==> src/rtl/matrix_pkg.sv <==
// Shared geometry, colour-bit positions and control states for the LED matrix
// frame buffer and its row scanner.
package matrix_pkg;

  localparam int MAT_ROWS = 16;
  localparam int MAT_COLS = 8;

  localparam int R = 0;
  localparam int G = 1;
  localparam int B = 2;

  typedef enum logic [1:0] {
    ACCEPT,
    WAIT_SWAP,
    CLEAR
  } state_e;

endpackage

==> src/rtl/matrix_row_scanner.sv <==
// Row scanner: walks the 16 matrix rows, holding each for ROW_CYCLES clocks,
// and drives registered row-select and blanked colour-column outputs.
module matrix_row_scanner
  import matrix_pkg::*;
#(
  parameter int ROW_CYCLES   = 3000,
  parameter int BLANK_CYCLES = 16
) (
  input  logic                CLK,
  input  logic                RSTn,
  input  logic [MAT_COLS-1:0] row_r_i,
  input  logic [MAT_COLS-1:0] row_g_i,
  input  logic [MAT_COLS-1:0] row_b_i,
  output logic [3:0]          scan_row_o,
  output logic                frame_boundary_o,
  output logic [15:0]         row_sel_n_o,
  output logic [MAT_COLS-1:0] col_r_o,
  output logic [MAT_COLS-1:0] col_g_o,
  output logic [MAT_COLS-1:0] col_b_o
);

  localparam int CW = (ROW_CYCLES > 1) ? $clog2(ROW_CYCLES) : 1;
  localparam logic [CW-1:0] LAST  = CW'(ROW_CYCLES - 1);
  localparam logic [CW-1:0] BLANK = CW'(BLANK_CYCLES);

  logic [CW-1:0]       cnt_q, cnt_d;
  logic [3:0]          row_q, row_d;
  logic                row_end;
  logic [15:0]         row_sel_n_q;
  logic [MAT_COLS-1:0] col_r_q, col_g_q, col_b_q;

  assign row_end = (cnt_q == LAST);

  always_comb begin
    cnt_d = row_end ? '0 : cnt_q + 1'b1;
    row_d = row_end ? row_q + 1'b1 : row_q;
  end

  // Column drive lags the counters by one clock; the first BLANK_CYCLES of
  // every row stay dark so the previous row's image cannot ghost.
  always_ff @(posedge CLK) begin
    if (!RSTn) begin
      cnt_q       <= '0;
      row_q       <= '0;
      row_sel_n_q <= 16'hFFFF;
      col_r_q     <= '0;
      col_g_q     <= '0;
      col_b_q     <= '0;
    end else begin
      cnt_q       <= cnt_d;
      row_q       <= row_d;
      row_sel_n_q <= ~(16'b1 << row_q);
      if (cnt_q >= BLANK) begin
        col_r_q <= row_r_i;
        col_g_q <= row_g_i;
        col_b_q <= row_b_i;
      end else begin
        col_r_q <= '0;
        col_g_q <= '0;
        col_b_q <= '0;
      end
    end
  end

  assign frame_boundary_o = row_end && (row_q == 4'(MAT_ROWS - 1));
  assign scan_row_o       = row_q;
  assign row_sel_n_o      = row_sel_n_q;
  assign col_r_o          = col_r_q;
  assign col_g_o          = col_g_q;
  assign col_b_o          = col_b_q;

endmodule

==> src/rtl/matrix_scan_fb.sv <==
// Double-buffered 16x8 RGB frame buffer: captures the game pixel stream into
// the back bank and swaps banks only between scan frames so images never tear.
module matrix_scan_fb
  import matrix_pkg::*;
#(
  parameter int ROW_CYCLES   = 3000,
  parameter int BLANK_CYCLES = 16
) (
  input  logic                CLK,
  input  logic                RSTn,
  input  logic                pix_valid,
  output logic                pix_ready,
  input  logic                pix_eof,
  input  logic [2:0]          pix_x,
  input  logic [3:0]          pix_y,
  input  logic [2:0]          pix_color,
  output logic [15:0]         row_sel_n,
  output logic [MAT_COLS-1:0] col_r,
  output logic [MAT_COLS-1:0] col_g,
  output logic [MAT_COLS-1:0] col_b,
  output logic [3:0]          scan_row,
  output logic                swap_pulse
);

  state_e              state_q;
  logic                front_q;
  logic                pending_q;
  logic                ready_q;
  logic                swap_q;
  logic [3:0]          clr_idx_q;
  logic [MAT_COLS-1:0] bank_q [2][MAT_ROWS][3];

  logic                xfer;
  logic                back_sel;
  logic                frame_boundary;
  logic [MAT_COLS-1:0] front_r, front_g, front_b;

  assign xfer     = pix_valid && ready_q;
  assign back_sel = ~front_q;

  always_ff @(posedge CLK) begin
    if (!RSTn) begin
      state_q   <= ACCEPT;
      front_q   <= 1'b0;
      pending_q <= 1'b0;
      ready_q   <= 1'b0;
      swap_q    <= 1'b0;
      clr_idx_q <= '0;
    end else begin
      swap_q <= 1'b0;
      case (state_q)
        ACCEPT: begin
          if (xfer && pix_eof) begin
            pending_q <= 1'b1;
            ready_q   <= 1'b0;
            state_q   <= WAIT_SWAP;
          end else begin
            ready_q <= 1'b1;
          end
        end
        WAIT_SWAP: begin
          if (frame_boundary && pending_q) begin
            front_q   <= ~front_q;
            swap_q    <= 1'b1;
            pending_q <= 1'b0;
            clr_idx_q <= '0;
            state_q   <= CLEAR;
          end
        end
        CLEAR: begin
          clr_idx_q <= clr_idx_q + 1'b1;
          if (clr_idx_q == 4'(MAT_ROWS - 1)) begin
            ready_q <= 1'b1;
            state_q <= ACCEPT;
          end
        end
        default: state_q <= ACCEPT;
      endcase
    end
  end

  // After a swap the back bank holds the previously displayed frame, so it is
  // wiped row by row before the producer may draw into it again.
  always_ff @(posedge CLK) begin
    if (!RSTn) begin
      for (int b = 0; b < 2; b++) begin
        for (int r = 0; r < MAT_ROWS; r++) begin
          for (int p = 0; p < 3; p++) begin
            bank_q[b][r][p] <= '0;
          end
        end
      end
    end else if (state_q == CLEAR) begin
      bank_q[back_sel][clr_idx_q][R] <= '0;
      bank_q[back_sel][clr_idx_q][G] <= '0;
      bank_q[back_sel][clr_idx_q][B] <= '0;
    end else if (xfer) begin
      bank_q[back_sel][pix_y][R][pix_x] <= pix_color[R];
      bank_q[back_sel][pix_y][G][pix_x] <= pix_color[G];
      bank_q[back_sel][pix_y][B][pix_x] <= pix_color[B];
    end
  end

  assign front_r = bank_q[front_q][scan_row][R];
  assign front_g = bank_q[front_q][scan_row][G];
  assign front_b = bank_q[front_q][scan_row][B];

  matrix_row_scanner #(
    .ROW_CYCLES  (ROW_CYCLES),
    .BLANK_CYCLES(BLANK_CYCLES)
  ) u_scanner (
    .CLK             (CLK),
    .RSTn            (RSTn),
    .row_r_i         (front_r),
    .row_g_i         (front_g),
    .row_b_i         (front_b),
    .scan_row_o      (scan_row),
    .frame_boundary_o(frame_boundary),
    .row_sel_n_o     (row_sel_n),
    .col_r_o         (col_r),
    .col_g_o         (col_g),
    .col_b_o         (col_b)
  );

  assign pix_ready  = ready_q;
  assign swap_pulse = swap_q;

endmodule

==> config.mk <==
export PLATFORM = ihp-sg13g2
export DESIGN_NAME = matrix_scan_fb
export DESIGN_NICKNAME = d
export VERILOG_FILES = /design/src/rtl/matrix_pkg.sv /design/src/rtl/matrix_row_scanner.sv /design/src/rtl/matrix_scan_fb.sv
export SDC_FILE = /design/constraint.sdc
export NUM_CORES = 2
export LEC_CHECK = 0
export BUFFER_PORTS_ARGS = -buffer_cell sg13g2_buf_4
export CAP_MARGIN = 20
export CORE_ASPECT_RATIO = 1.2
export CORE_MARGIN = 30
export CORE_UTILIZATION = 55
export CTS_CLUSTER_DIAMETER = 80
export DETAILED_ROUTE_END_ITERATION = 10
export PLACE_DENSITY = 0.81
export REMOVE_ABC_BUFFERS = 1
export SLEW_MARGIN = 10
export SYNTH_ARGS = -nofsm -noshare
export SYNTH_HDL_FRONTEND = slang
export SYNTH_SLANG_ARGS = --single-unit
export TNS_END_PERCENT = 50
==> constraint.sdc <==
create_clock -name CLK -period 2.21 [get_ports CLK]
set_input_delay 0.3315 -clock CLK [delete_from_list [all_inputs] [get_ports CLK]]
set_output_delay 0.3315 -clock CLK [all_outputs]
set_load 0.005 [all_outputs]
==> ihp-sg13g2_excerpts/config.mk <==
# From ihp-sg13g2/config.mk (excerpt)
# A value set with ?= is a default, which the design's own settings replace.
export DONT_USE_CELLS += \
sg13g2_lgcp_1 \
sg13g2_sighold \
sg13g2_slgcp_1 \
sg13g2_dfrbp_2
export IO_PLACER_V ?= Metal2
export IO_PLACER_H ?= Metal3
export MIN_ROUTING_LAYER    ?= Metal2
export MAX_ROUTING_LAYER    ?= Metal5
==> ihp-sg13g2_excerpts/tech.lef <==
# From ihp-sg13g2/lef/sg13g2_tech.lef (excerpt)
LAYER Metal1
  TYPE ROUTING ;
  DIRECTION HORIZONTAL ;
  PITCH 0.42 ;
  WIDTH 0.16 ;
END Metal1
LAYER Metal2
  TYPE ROUTING ;
  DIRECTION VERTICAL ;
  PITCH 0.48 ;
  WIDTH 0.20 ;
END Metal2
LAYER Metal3
  TYPE ROUTING ;
  DIRECTION HORIZONTAL ;
  PITCH 0.42 ;
  WIDTH 0.20 ;
END Metal3
LAYER Metal4
  TYPE ROUTING ;
  DIRECTION VERTICAL ;
  PITCH 0.48 ;
  WIDTH 0.20 ;
END Metal4
LAYER Metal5
  TYPE ROUTING ;
  DIRECTION HORIZONTAL ;
  PITCH 0.42 ;
  WIDTH 0.20 ;
END Metal5
# From ihp-sg13g2/lef/sg13g2_stdcell.lef (excerpt)
SITE CoreSite
  CLASS CORE ;
  SIZE 0.48 BY 3.78 ;
END CoreSite
==> ihp-sg13g2_excerpts/setRC.tcl <==
# From ihp-sg13g2/setRC.tcl (excerpt)
# Resistance in kohm and capacitance in pF, per um of wire. Final timing uses extracted values instead.
set_layer_rc -layer Metal2 -resistance 2.53519E-03 -capacitance 1.69121E-04
set_layer_rc -layer Metal3 -resistance 1.54329E-03 -capacitance 1.82832E-04
set_layer_rc -layer Metal4 -resistance 6.31424E-04 -capacitance 1.66454E-04
set_layer_rc -layer Metal5 -resistance 6.84051E-04 -capacitance 8.57431E-05
set_wire_rc -signal -resistance 2.07259E-03 -capacitance 1.73072E-04
set_wire_rc -clock -resistance 2.48603E-03 -capacitance 1.44812E-04
==> ihp-sg13g2_excerpts/cells.lib <==
/* Excerpt of the cell library that the flow read, with its values unchanged. Cells: for some kinds
   of gate, the type with the most instances after synthesis. Some cells of the worst setup path
   after synthesis are included. Delay tables are given for some arcs of that path, cut to the rows
   and columns near its slews and loads. The other tables are samples, cut to their first index
   points. Other cells, attributes and tables are omitted. */
/* ihp-sg13g2/lib/sg13g2_stdcell_typ_1p20V_25C.lib */
library (sg13g2_stdcell_typ_1p20V_25C) {
  delay_model : table_lookup;
  capacitive_load_unit (1,pf);
  leakage_power_unit : "1pW";
  time_unit : "1ns";
  voltage_unit : "1V";
  nom_temperature : 25;
  nom_voltage : 1.2;
  operating_conditions (sg13g2_stdcell_typ_1p20V_25C) {
    process : 1;
    temperature : 25;
    voltage : 1.2;
  }
  power_lut_template (POWER_7x7ds1) {
    variable_1 : input_transition_time;
    variable_2 : total_output_net_capacitance;
  }
  lu_table_template (TIMING_DELAY_7x7ds1) {
    variable_1 : input_net_transition;
    variable_2 : total_output_net_capacitance;
  }
  power_lut_template (passive_POWER_7x1ds1) {
    variable_1 : input_transition_time;
  }
  cell (sg13g2_and2_1) {
    area : 9.072;
    pin (X) {
      direction : "output";
      function : "(A*B)";
      timing () {
        related_pin : "B";
        timing_sense : positive_unate;
        timing_type : combinational;
        cell_rise (TIMING_DELAY_7x7ds1) {
          index_1 ("0.0186, 0.0966");
          index_2 ("0.001, 0.0234");
          values ( \
            "0.0708644, 0.139707", \
            "0.101782, 0.171414" \
          );
        }
      }
    }
    pin (A) {
      direction : "input";
      capacitance : 0.00254256;
      rise_capacitance : 0.00254437;
      fall_capacitance : 0.00254074;
    }
    pin (B) {
      direction : "input";
      capacitance : 0.00253612;
      rise_capacitance : 0.0025895;
      fall_capacitance : 0.00248274;
    }
  }
  cell (sg13g2_buf_1) {
    area : 7.2576;
    cell_leakage_power : 110.317;
    pin (X) {
      direction : "output";
      function : "A";
    }
    pin (A) {
      direction : "input";
      capacitance : 0.00226339;
      rise_capacitance : 0.00229273;
      fall_capacitance : 0.00223405;
    }
  }
  cell (sg13g2_buf_8) {
    area : 23.5872;
    pin (X) {
      direction : "output";
      function : "A";
      timing () {
        related_pin : "A";
        timing_sense : positive_unate;
        timing_type : combinational;
        cell_rise (TIMING_DELAY_7x7ds1) {
          index_1 ("0.0186, 0.0966, 0.174, 0.3294");
          index_2 ("0.001, 0.1872");
          values ( \
            "0.0558704, 0.128711", \
            "0.0936785, 0.167695", \
            "0.118276, 0.194256", \
            "0.153844, 0.234287" \
          );
        }
      }
    }
    pin (A) {
      direction : "input";
      capacitance : 0.00856578;
      rise_capacitance : 0.00870885;
      fall_capacitance : 0.00842272;
    }
  }
  cell (sg13g2_dfrbpq_1) {
    area : 48.9888;
    cell_leakage_power : 510.516;
    pin (Q) {
      direction : "output";
      function : "IQ";
    }
    pin (CLK) {
      direction : "input";
      capacitance : 0.00276968;
      rise_capacitance : 0.00296935;
      fall_capacitance : 0.00253673;
      internal_power () {
        rise_power (passive_POWER_7x1ds1) {
          index_1 ("0.0186, 0.0966, 0.174");
          values ( \
            "0.0110468, 0.0106605, 0.0106869" \
          );
        }
      }
    }
    pin (D) {
      direction : "input";
      capacitance : 0.00141962;
      rise_capacitance : 0.00140953;
      fall_capacitance : 0.00142972;
    }
    pin (RESET_B) {
      direction : "input";
      capacitance : 0.00508666;
      rise_capacitance : 0.00509659;
      fall_capacitance : 0.00507838;
    }
    ff (IQ,IQN) {
      clear : "RESET_B'";
      clocked_on : "CLK";
      next_state : "D";
    }
  }
  cell (sg13g2_mux4_1) {
    area : 38.1024;
    cell_leakage_power : 464.975;
    pin (X) {
      direction : "output";
      function : "(A0*(!S0*!S1))+(A1*(S0*!S1))+(A2*(!S0*S1))+(A3*(S0*S1))";
      internal_power () {
        related_pin : "S1";
        rise_power (POWER_7x7ds1) {
          index_1 ("0.0186, 0.0966, 0.174");
          index_2 ("0.001, 0.0234");
          values ( \
            "0.00743647, 0.00773567", \
            "0.00772987, 0.00809227", \
            "0.00800182, 0.00827592" \
          );
        }
      }
    }
    pin (A0) {
      direction : "input";
      capacitance : 0.0027824;
      rise_capacitance : 0.00282588;
      fall_capacitance : 0.00273892;
    }
    pin (A1) {
      direction : "input";
      capacitance : 0.00275974;
      rise_capacitance : 0.00280055;
      fall_capacitance : 0.00271894;
    }
    pin (A2) {
      direction : "input";
      capacitance : 0.00278105;
      rise_capacitance : 0.0028228;
      fall_capacitance : 0.0027393;
    }
    pin (A3) {
      direction : "input";
      capacitance : 0.00284281;
      rise_capacitance : 0.00288339;
      fall_capacitance : 0.00280222;
    }
    pin (S0) {
      direction : "input";
      capacitance : 0.00824878;
      rise_capacitance : 0.00983066;
      fall_capacitance : 0.0066669;
    }
    pin (S1) {
      direction : "input";
      capacitance : 0.00501805;
      rise_capacitance : 0.0050733;
      fall_capacitance : 0.0049628;
    }
  }
  cell (sg13g2_nand2_1) {
    area : 7.2576;
    cell_leakage_power : 81.2456;
    pin (Y) {
      direction : "output";
      function : "!(A*B)";
    }
    pin (A) {
      direction : "input";
      capacitance : 0.00288593;
      rise_capacitance : 0.00292764;
      fall_capacitance : 0.00284422;
    }
    pin (B) {
      direction : "input";
      capacitance : 0.00297812;
      rise_capacitance : 0.00309603;
      fall_capacitance : 0.0028602;
    }
  }
  cell (sg13g2_nand3_1) {
    area : 9.072;
    pin (Y) {
      direction : "output";
      function : "!(A*B*C)";
      timing () {
        related_pin : "C";
        timing_sense : negative_unate;
        timing_type : combinational;
        cell_fall (TIMING_DELAY_7x7ds1) {
          index_1 ("0.0186, 0.0966");
          index_2 ("0.001, 0.0234");
          values ( \
            "0.0571511, 0.192513", \
            "0.0828929, 0.223763" \
          );
        }
      }
    }
    pin (A) {
      direction : "input";
      capacitance : 0.00287977;
      rise_capacitance : 0.00291574;
      fall_capacitance : 0.0028438;
    }
    pin (B) {
      direction : "input";
      capacitance : 0.00300949;
      rise_capacitance : 0.00311491;
      fall_capacitance : 0.00290407;
    }
    pin (C) {
      direction : "input";
      capacitance : 0.00297917;
      rise_capacitance : 0.00310025;
      fall_capacitance : 0.00285809;
    }
  }
  cell (sg13g2_nor2_2) {
    area : 10.8864;
    pin (Y) {
      direction : "output";
      function : "!(A+B)";
      timing () {
        related_pin : "A";
        timing_sense : negative_unate;
        timing_type : combinational;
        cell_rise (TIMING_DELAY_7x7ds1) {
          index_1 ("0.0186, 0.0966");
          index_2 ("0.001, 0.0234, 0.039");
          values ( \
            "0.0393946, 0.106203, 0.15156", \
            "0.0627281, 0.136898, 0.183051" \
          );
        }
      }
    }
    pin (A) {
      direction : "input";
      capacitance : 0.00580332;
      rise_capacitance : 0.0057576;
      fall_capacitance : 0.00584904;
    }
    pin (B) {
      direction : "input";
      capacitance : 0.00560432;
      rise_capacitance : 0.00575112;
      fall_capacitance : 0.00545751;
    }
  }
  cell (sg13g2_o21ai_1) {
    area : 9.072;
    cell_leakage_power : 126.64;
    pin (Y) {
      direction : "output";
      function : "!((A1+A2)*B1)";
    }
    pin (A1) {
      direction : "input";
      capacitance : 0.00337155;
      rise_capacitance : 0.00346418;
      fall_capacitance : 0.00327892;
    }
    pin (A2) {
      direction : "input";
      capacitance : 0.0033406;
      rise_capacitance : 0.00352754;
      fall_capacitance : 0.00315366;
    }
    pin (B1) {
      direction : "input";
      capacitance : 0.00320963;
      rise_capacitance : 0.00329962;
      fall_capacitance : 0.00311964;
    }
  }
}
Yosys cells after proc, flatten, opt, wreduce, memory -nomap -nowiden
Memories as Yosys holds them, arrays and structs flattened. A register that Yosys moved wholly into a read port is not among the register bits. Cells that the tools add are included.

Bits in registers: 66. Bits in writable memories: 768. Input bits: 14. Output and inout port bits: 46. Logic and storage cells: 3946. Memories: 1.

$add $sub $neg: 3. $lt $le $gt $ge: 8. Eq/ne operators: 8. Shift operators: 1. Mux-type cells: 1967. Bitwise logic cells: 1926. Reductions and logical operators: 20.

Memory list: bank_q (depth 2, width 384, rd ports 1, clocked after Yosys merged registers in 1, wr ports 2, line matrix_scan_fb.sv:31) `logic [MAT_COLS-1:0] bank_q [2][MAT_ROWS][3];`.

Operators by type and width (count): $mux 384 (8); $mux 1 (1935); $or 1x1->1 (1920); $demux 24 s4 (6); $reduce_or 384->1 (1); $bmux 24 s4 (1); $mux 24 (4); $mux 16 (2); $mux 8 (2); $not 16->16 (1); $shl 1x4->16 const A (1); $ge 5x5->1 const B (3); $not 4->5 (3); $add 12x1->12 const B (1); $eq 12x12->1 const B (1); $ge 12x5->1 const B (1); $lt 5x1->1 const B (2); $reduce_and 2->1 (5); $add 4x1->4 const B (2); $eq 4x4->1 const B (2); $pmux 4 s2 (1); $logic_and 1x1->1 (7); $mux 2 (3); $ne 2x2->1 const B (3); other kinds (13) (18).

Longest topological paths before layout
Depth in word-level cells: 13. Depth in mapped cells: 15. Mapped depth without buffers: 7.

Hierarchy
Synthesis repeated with hierarchy kept, for this count alone.

Cell total of the unflattened synthesis: 3946. Area total of the unflattened synthesis: 76596.6 um^2.

By module, submodules not included: matrix_scan_fb (instances 1, cells an instance 3761, area each 72633.9 um^2); matrix_row_scanner (instances 1, cells an instance 185, area each 3962.6 um^2).

Worst setup path before layout
No wires, ideal clock.

Path type: in2reg. Start: in pix_y[2]. End: mem bank_q[1][37] (netlist bit). Data arrival time: 1646 ps. Required time: 2088 ps. Path slack: 442 ps. Stages on the path: 15. Path buffers: 8. Cell sequence: buf_2 > nor2_2 > buf_8 > and2_1 > buf_4 > nand3_1 > buf_2 > and3_2 > and4_1 > buf_8 > o21ai_1 > buf_8 > buf_16 > buf_16 > o21ai_1.

RTL lines: start: declaration (line matrix_scan_fb.sv:15) `input logic [3:0] pix_y,`; end: declaration (line matrix_scan_fb.sv:31).

The excerpt's cells in the synthesized netlist
Cells by type: o21ai_1 (count 899, area 8155.7 um^2); dfrbpq_1 (count 835, area 40905.6 um^2); nand2_1 (count 500, area 3628.8 um^2); buf_1 (count 269, area 1952.3 um^2); mux4_1 (count 240, area 9144.6 um^2); nand3_1 (count 123, area 1115.9 um^2); buf_8 (count 62, area 1462.4 um^2); and2_1 (count 52, area 471.7 um^2); nor2_2 (count 2, area 21.8 um^2); types not in the excerpt (28) (count 1053, area 10929.5 um^2); total (count 4035, area 77788.3 um^2).

Cell delays on the worst setup path before layout
No wires, ideal clock.

Path type: in2reg. Arrival at the input port: 0.3315 ns.

Arcs: buf_2 (arc A to X, edge in and out fall to fall, slew at the input 0.0000 ns, fanout 3, load 0.0171 pF, cell delay 0.0739 ns); nor2_2 (arc A to Y, edge in and out fall to rise, slew at the input 0.0386 ns, fanout 1, load 0.0087 pF, cell delay 0.0690 ns); buf_8 (arc A to X, edge in and out rise to rise, slew at the input 0.0562 ns, fanout 10, load 0.0300 pF, cell delay 0.0855 ns); and2_1 (arc B to X, edge in and out rise to rise, slew at the input 0.0300 ns, fanout 1, load 0.0039 pF, cell delay 0.0842 ns); buf_4 (arc A to X, edge in and out rise to rise, slew at the input 0.0306 ns, fanout 9, load 0.0278 pF, cell delay 0.0992 ns); nand3_1 (arc C to Y, edge in and out rise to fall, slew at the input 0.0450 ns, fanout 1, load 0.0026 pF, cell delay 0.0755 ns); buf_2 (arc A to X, edge in and out fall to fall, slew at the input 0.0509 ns, fanout 4, load 0.0123 pF, cell delay 0.0914 ns); and3_2 (arc C to X, edge in and out fall to fall, slew at the input 0.0331 ns, fanout 2, load 0.0054 pF, cell delay 0.0960 ns); and4_1 (arc C to X, edge in and out fall to fall, slew at the input 0.0263 ns, fanout 1, load 0.0084 pF, cell delay 0.0963 ns); buf_8 (arc A to X, edge in and out fall to fall, slew at the input 0.0401 ns, fanout 6, load 0.0189 pF, cell delay 0.0796 ns); o21ai_1 (arc A2 to Y, edge in and out fall to rise, slew at the input 0.0234 ns, fanout 1, load 0.0087 pF, cell delay 0.1148 ns); buf_8 (arc A to X, edge in and out rise to rise, slew at the input 0.1254 ns, fanout 6, load 0.0609 pF, cell delay 0.1269 ns); buf_16 (arc A to X, edge in and out rise to rise, slew at the input 0.0473 ns, fanout 10, load 0.1317 pF, cell delay 0.0959 ns); buf_16 (arc A to X, edge in and out rise to rise, slew at the input 0.0473 ns, fanout 10, load 0.0346 pF, cell delay 0.0765 ns); o21ai_1 (arc A1 to Y, edge in and out rise to fall, slew at the input 0.0239 ns, fanout 1, load 0.0014 pF, cell delay 0.0500 ns).

Data arrival time: 1.6461 ns. Required time: 2.0882 ns. Path slack: 0.4421 ns.

==> impl_metrics.tcl <==
set metrics [dict create \
    cts_setup_buffers 0 \
    synth_comb_area_leader "simple AND/OR/NAND/NOR gates" \
    clock_latency_ps 360 \
    crit_arrival_ps 2220 \
    area_growth_pct 15.0 \
    pre_cts_ws_ps 45.0 \
    drtPass1Iterations 5 \
    synth_compound_area_share_pct 11.9 \
    track_usage_pct 11.5 \
    synth_most_common_cell "o21ai_1" \
    slew_violations 0 \
    drt-initial-drc-count 2579 \
    drive_gt1_share_pct 6.90 \
    skew_ps 10.3 \
    io_buffers 59 \
    clk_pin_slew_ps 30 \
    antenna_cells 0 \
    placed_cell_area_sq_um 83500 \
    max_freq_mhz 503 \
    yosysSeqAreaShare_pct 52.6 \
    synthCells 4035 \
    die_h_um 472 \
    path_class "register to register" \
    slowest_stage "buf_1" \
    yosys.area.top_type_share_pct 52.6 \
    yosys_most_used_dff "dfrbpq_1" \
    grt_pass1_wl_um 254000 \
    rsz0062_at_grt "no" \
    start_kind "register" \
    path_max_fanout 8 \
    gr-total-overflow 0 \
    tap_cells 0 \
    gp_congestion 0.506 \
    cts_root_buf "buf_16" \
    status "finished with violations" \
    worstMarginPinSlew_ps 467 \
    ant_nets 0 \
    core_sq_um 140000 \
    layout_min_cycle_time_ps 1990 \
    cts_tree "done" \
    yosys.area_share.simple_pct 15.0 \
    grt_pass1_vias 32900 \
    vdd.ir_drop.worst_mv 9.10 \
    violations "max-fanout violations" \
    cp_cell_sequence "nand2_1 > nor3_2 > buf_1 > buf_1 > nand3_1 > and2_1 > o21ai_1 > nand2b_1 > o21ai_1" \
    yosys.area.top_type "dfrbpq_1" \
    htree_num_levels 4 \
    grt_max_degree 17 \
    nets 5124 \
    drv_fanout 1 \
    synth_area_sq_um 77800 \
    hold_violations 0 \
    num_vias 33500 \
    placed_cells 4983 \
    start_util_pct 55.6 \
    cp-end-kind "register" \
    synth_seq_cells 835 \
    cp_slowest_stage_delay_ps 290 \
    synthTopCellsByCount "o21ai_1 (899), dfrbpq_1 (835), nand2_1 (500)" \
    num_io_pins 60 \
    period_share_pct 89.9 \
    synthTopCellsByArea "dfrbpq_1 (53%), mux4_1 (12%), o21ai_1 (10%)" \
    wire_per_inst_um 33.8 \
    syn_avg_cell_area_sq_um 19.3 \
    routed_wirelength_um 173000 \
    finalSetupViolations 0 \
    cts_sinks 835 \
    drc_errors 0 \
    drv_cap 0 \
    yosys_warnings 1 \
    die_x_um 403 \
    yosys.cell_types.count 37 \
    fin_cells 5119 \
    routed_via_density 6.55 \
    yosys.area_share.xor_xnor_pct 0.299 \
    synthMuxAreaShare_pct 11.8 \
    antenna_found_initial 0 \
    hold_path_class "primary input to register" \
    max_slew_margin_pct 81.4 \
    clockBufferDepth 3 \
    core.rowCount 108 \
    numCtsBuffers 123 \
    die-area_sq_um 190000 \
    holdBufCountCts 0 \
    worstPathRequired_ps 2440 \
    p_leak_nw 3730 \
    hpwl_um 130000 \
    power_density_nw_per_um2 387 \
    finalInstanceArea_sq_um 89400 \
    layout_setup_ws_ps 223 \
    cts-resized-gates 0 \
]
[state kept, by name (all words and copies together) (netlist names), 4 cells and up, named ones only]
name / cells
u_scanner.col_b_o: 8
u_scanner.col_g_o: 8
u_scanner.cnt_q: 12
u_scanner.col_r_o: 8
clr_idx_q: 4
u_scanner.scan_row_o: 4
bank_q: 768
u_scanner.row_sel_n_o: 16
[power by group]
part | internal, mW | switching [mW]
clock | 8.54 | 4.52
combinational | 0.325 | 0.748
sequential | 20.5 | 0.00687
total | 29.3 | 5.27
[worst max-delay path: cells and delay by family (launching register included)]
family	cells	cell delay, ps
AND/OR/NAND/NOR	5	850
AO/OA/AOI/OAI	2	240
buffers and inverters	2	540
flip-flops	1	220
[layout by cell type (no fill, tap or decap), types with 2 or more instances in the layout]
cell type,instances
xor2_1,6
nand2_1,500
a221oi_1,3
dfrbpq_1,835
nor2_1,53
nor4_1,11
inv_2,3
nor3_1,18
nand3b_1,5
nor3_2,4
a22oi_1,13
nor2b_2,2
mux4_1,240
buf_16,131
and3_1,8
xnor2_1,10
nand4_1,8
nor2_2,2
tiehi,835
o21ai_1,899
nor2b_1,81
and2_1,52
buf_8,32
buf_4,88
a21oi_1,54
nand3_1,123
a21o_1,35
inv_1,32
buf_1,435
nand2b_1,414
or3_1,4
or2_1,91
buf_2,87
[stage by stage]
step / util [%] / hold WS (ps) / TNS, ps / power (mW)
6_report: 63.9 / 234 / 0 / 34.6
5_1_grt: 63.9 / 170 / 0 / 35.2
4_1_cts: 63.9 / 177 / 0 / 34.5
3_5_place_dp: 59.7 / 275 / 0 / 21.6
3_3_place_gp: 59.7 / 270 / 0 / 21.6
2_1_floorplan: - / 262 / -2592940 / 21.2
[final cells by class]
class	instances	area, sq um
clock inverters	4	27.2
clock buffers	130	5900
tie cells	835	6060
inverters	31	169
fillers	6552	50500
repair buffers	643	6020
flip-flops and latches	835	40900
multi-input cells	2641	30300
[routing by layer]
metal   wire length [um]  vias to the layer above  GRT usage, %
Metal4             13900                       73          1.06
Metal3             73600                     1718          17.7
Metal1                 -                    16000             -
Metal5              1260                        -         0.192
Metal2             84200                    15700          28.0
[cell families after synthesis]
| family | count (synthesis) |
|---|---|
| multiplexers | 240 |
| AND/OR/NAND/NOR | 1381 |
| XOR/XNOR | 16 |
| buffers and inverters | 558 |
| AO/OA/AOI/OAI | 1004 |
| flip-flops | 835 |
| other | 1 |
[worst paths after layout]
kind                                   start                    endpoint  slack [ps]  cells after the start
hold reg to reg   bank_q[0][7]$_SDFFCE_PN0P_  bank_q[0][7]$_SDFFCE_PN0P_         280                      2
hold / removal                  pix_color[2]    bank_q[1][336]$_DFFE_PP_         230                      3
setup / recovery      pix_ready$_SDFFE_PN0P_    bank_q[1][364]$_DFFE_PP_         220                      9
setup reg to reg      pix_ready$_SDFFE_PN0P_    bank_q[1][364]$_DFFE_PP_         220                      9
Power figures use the tool's default switching activity.
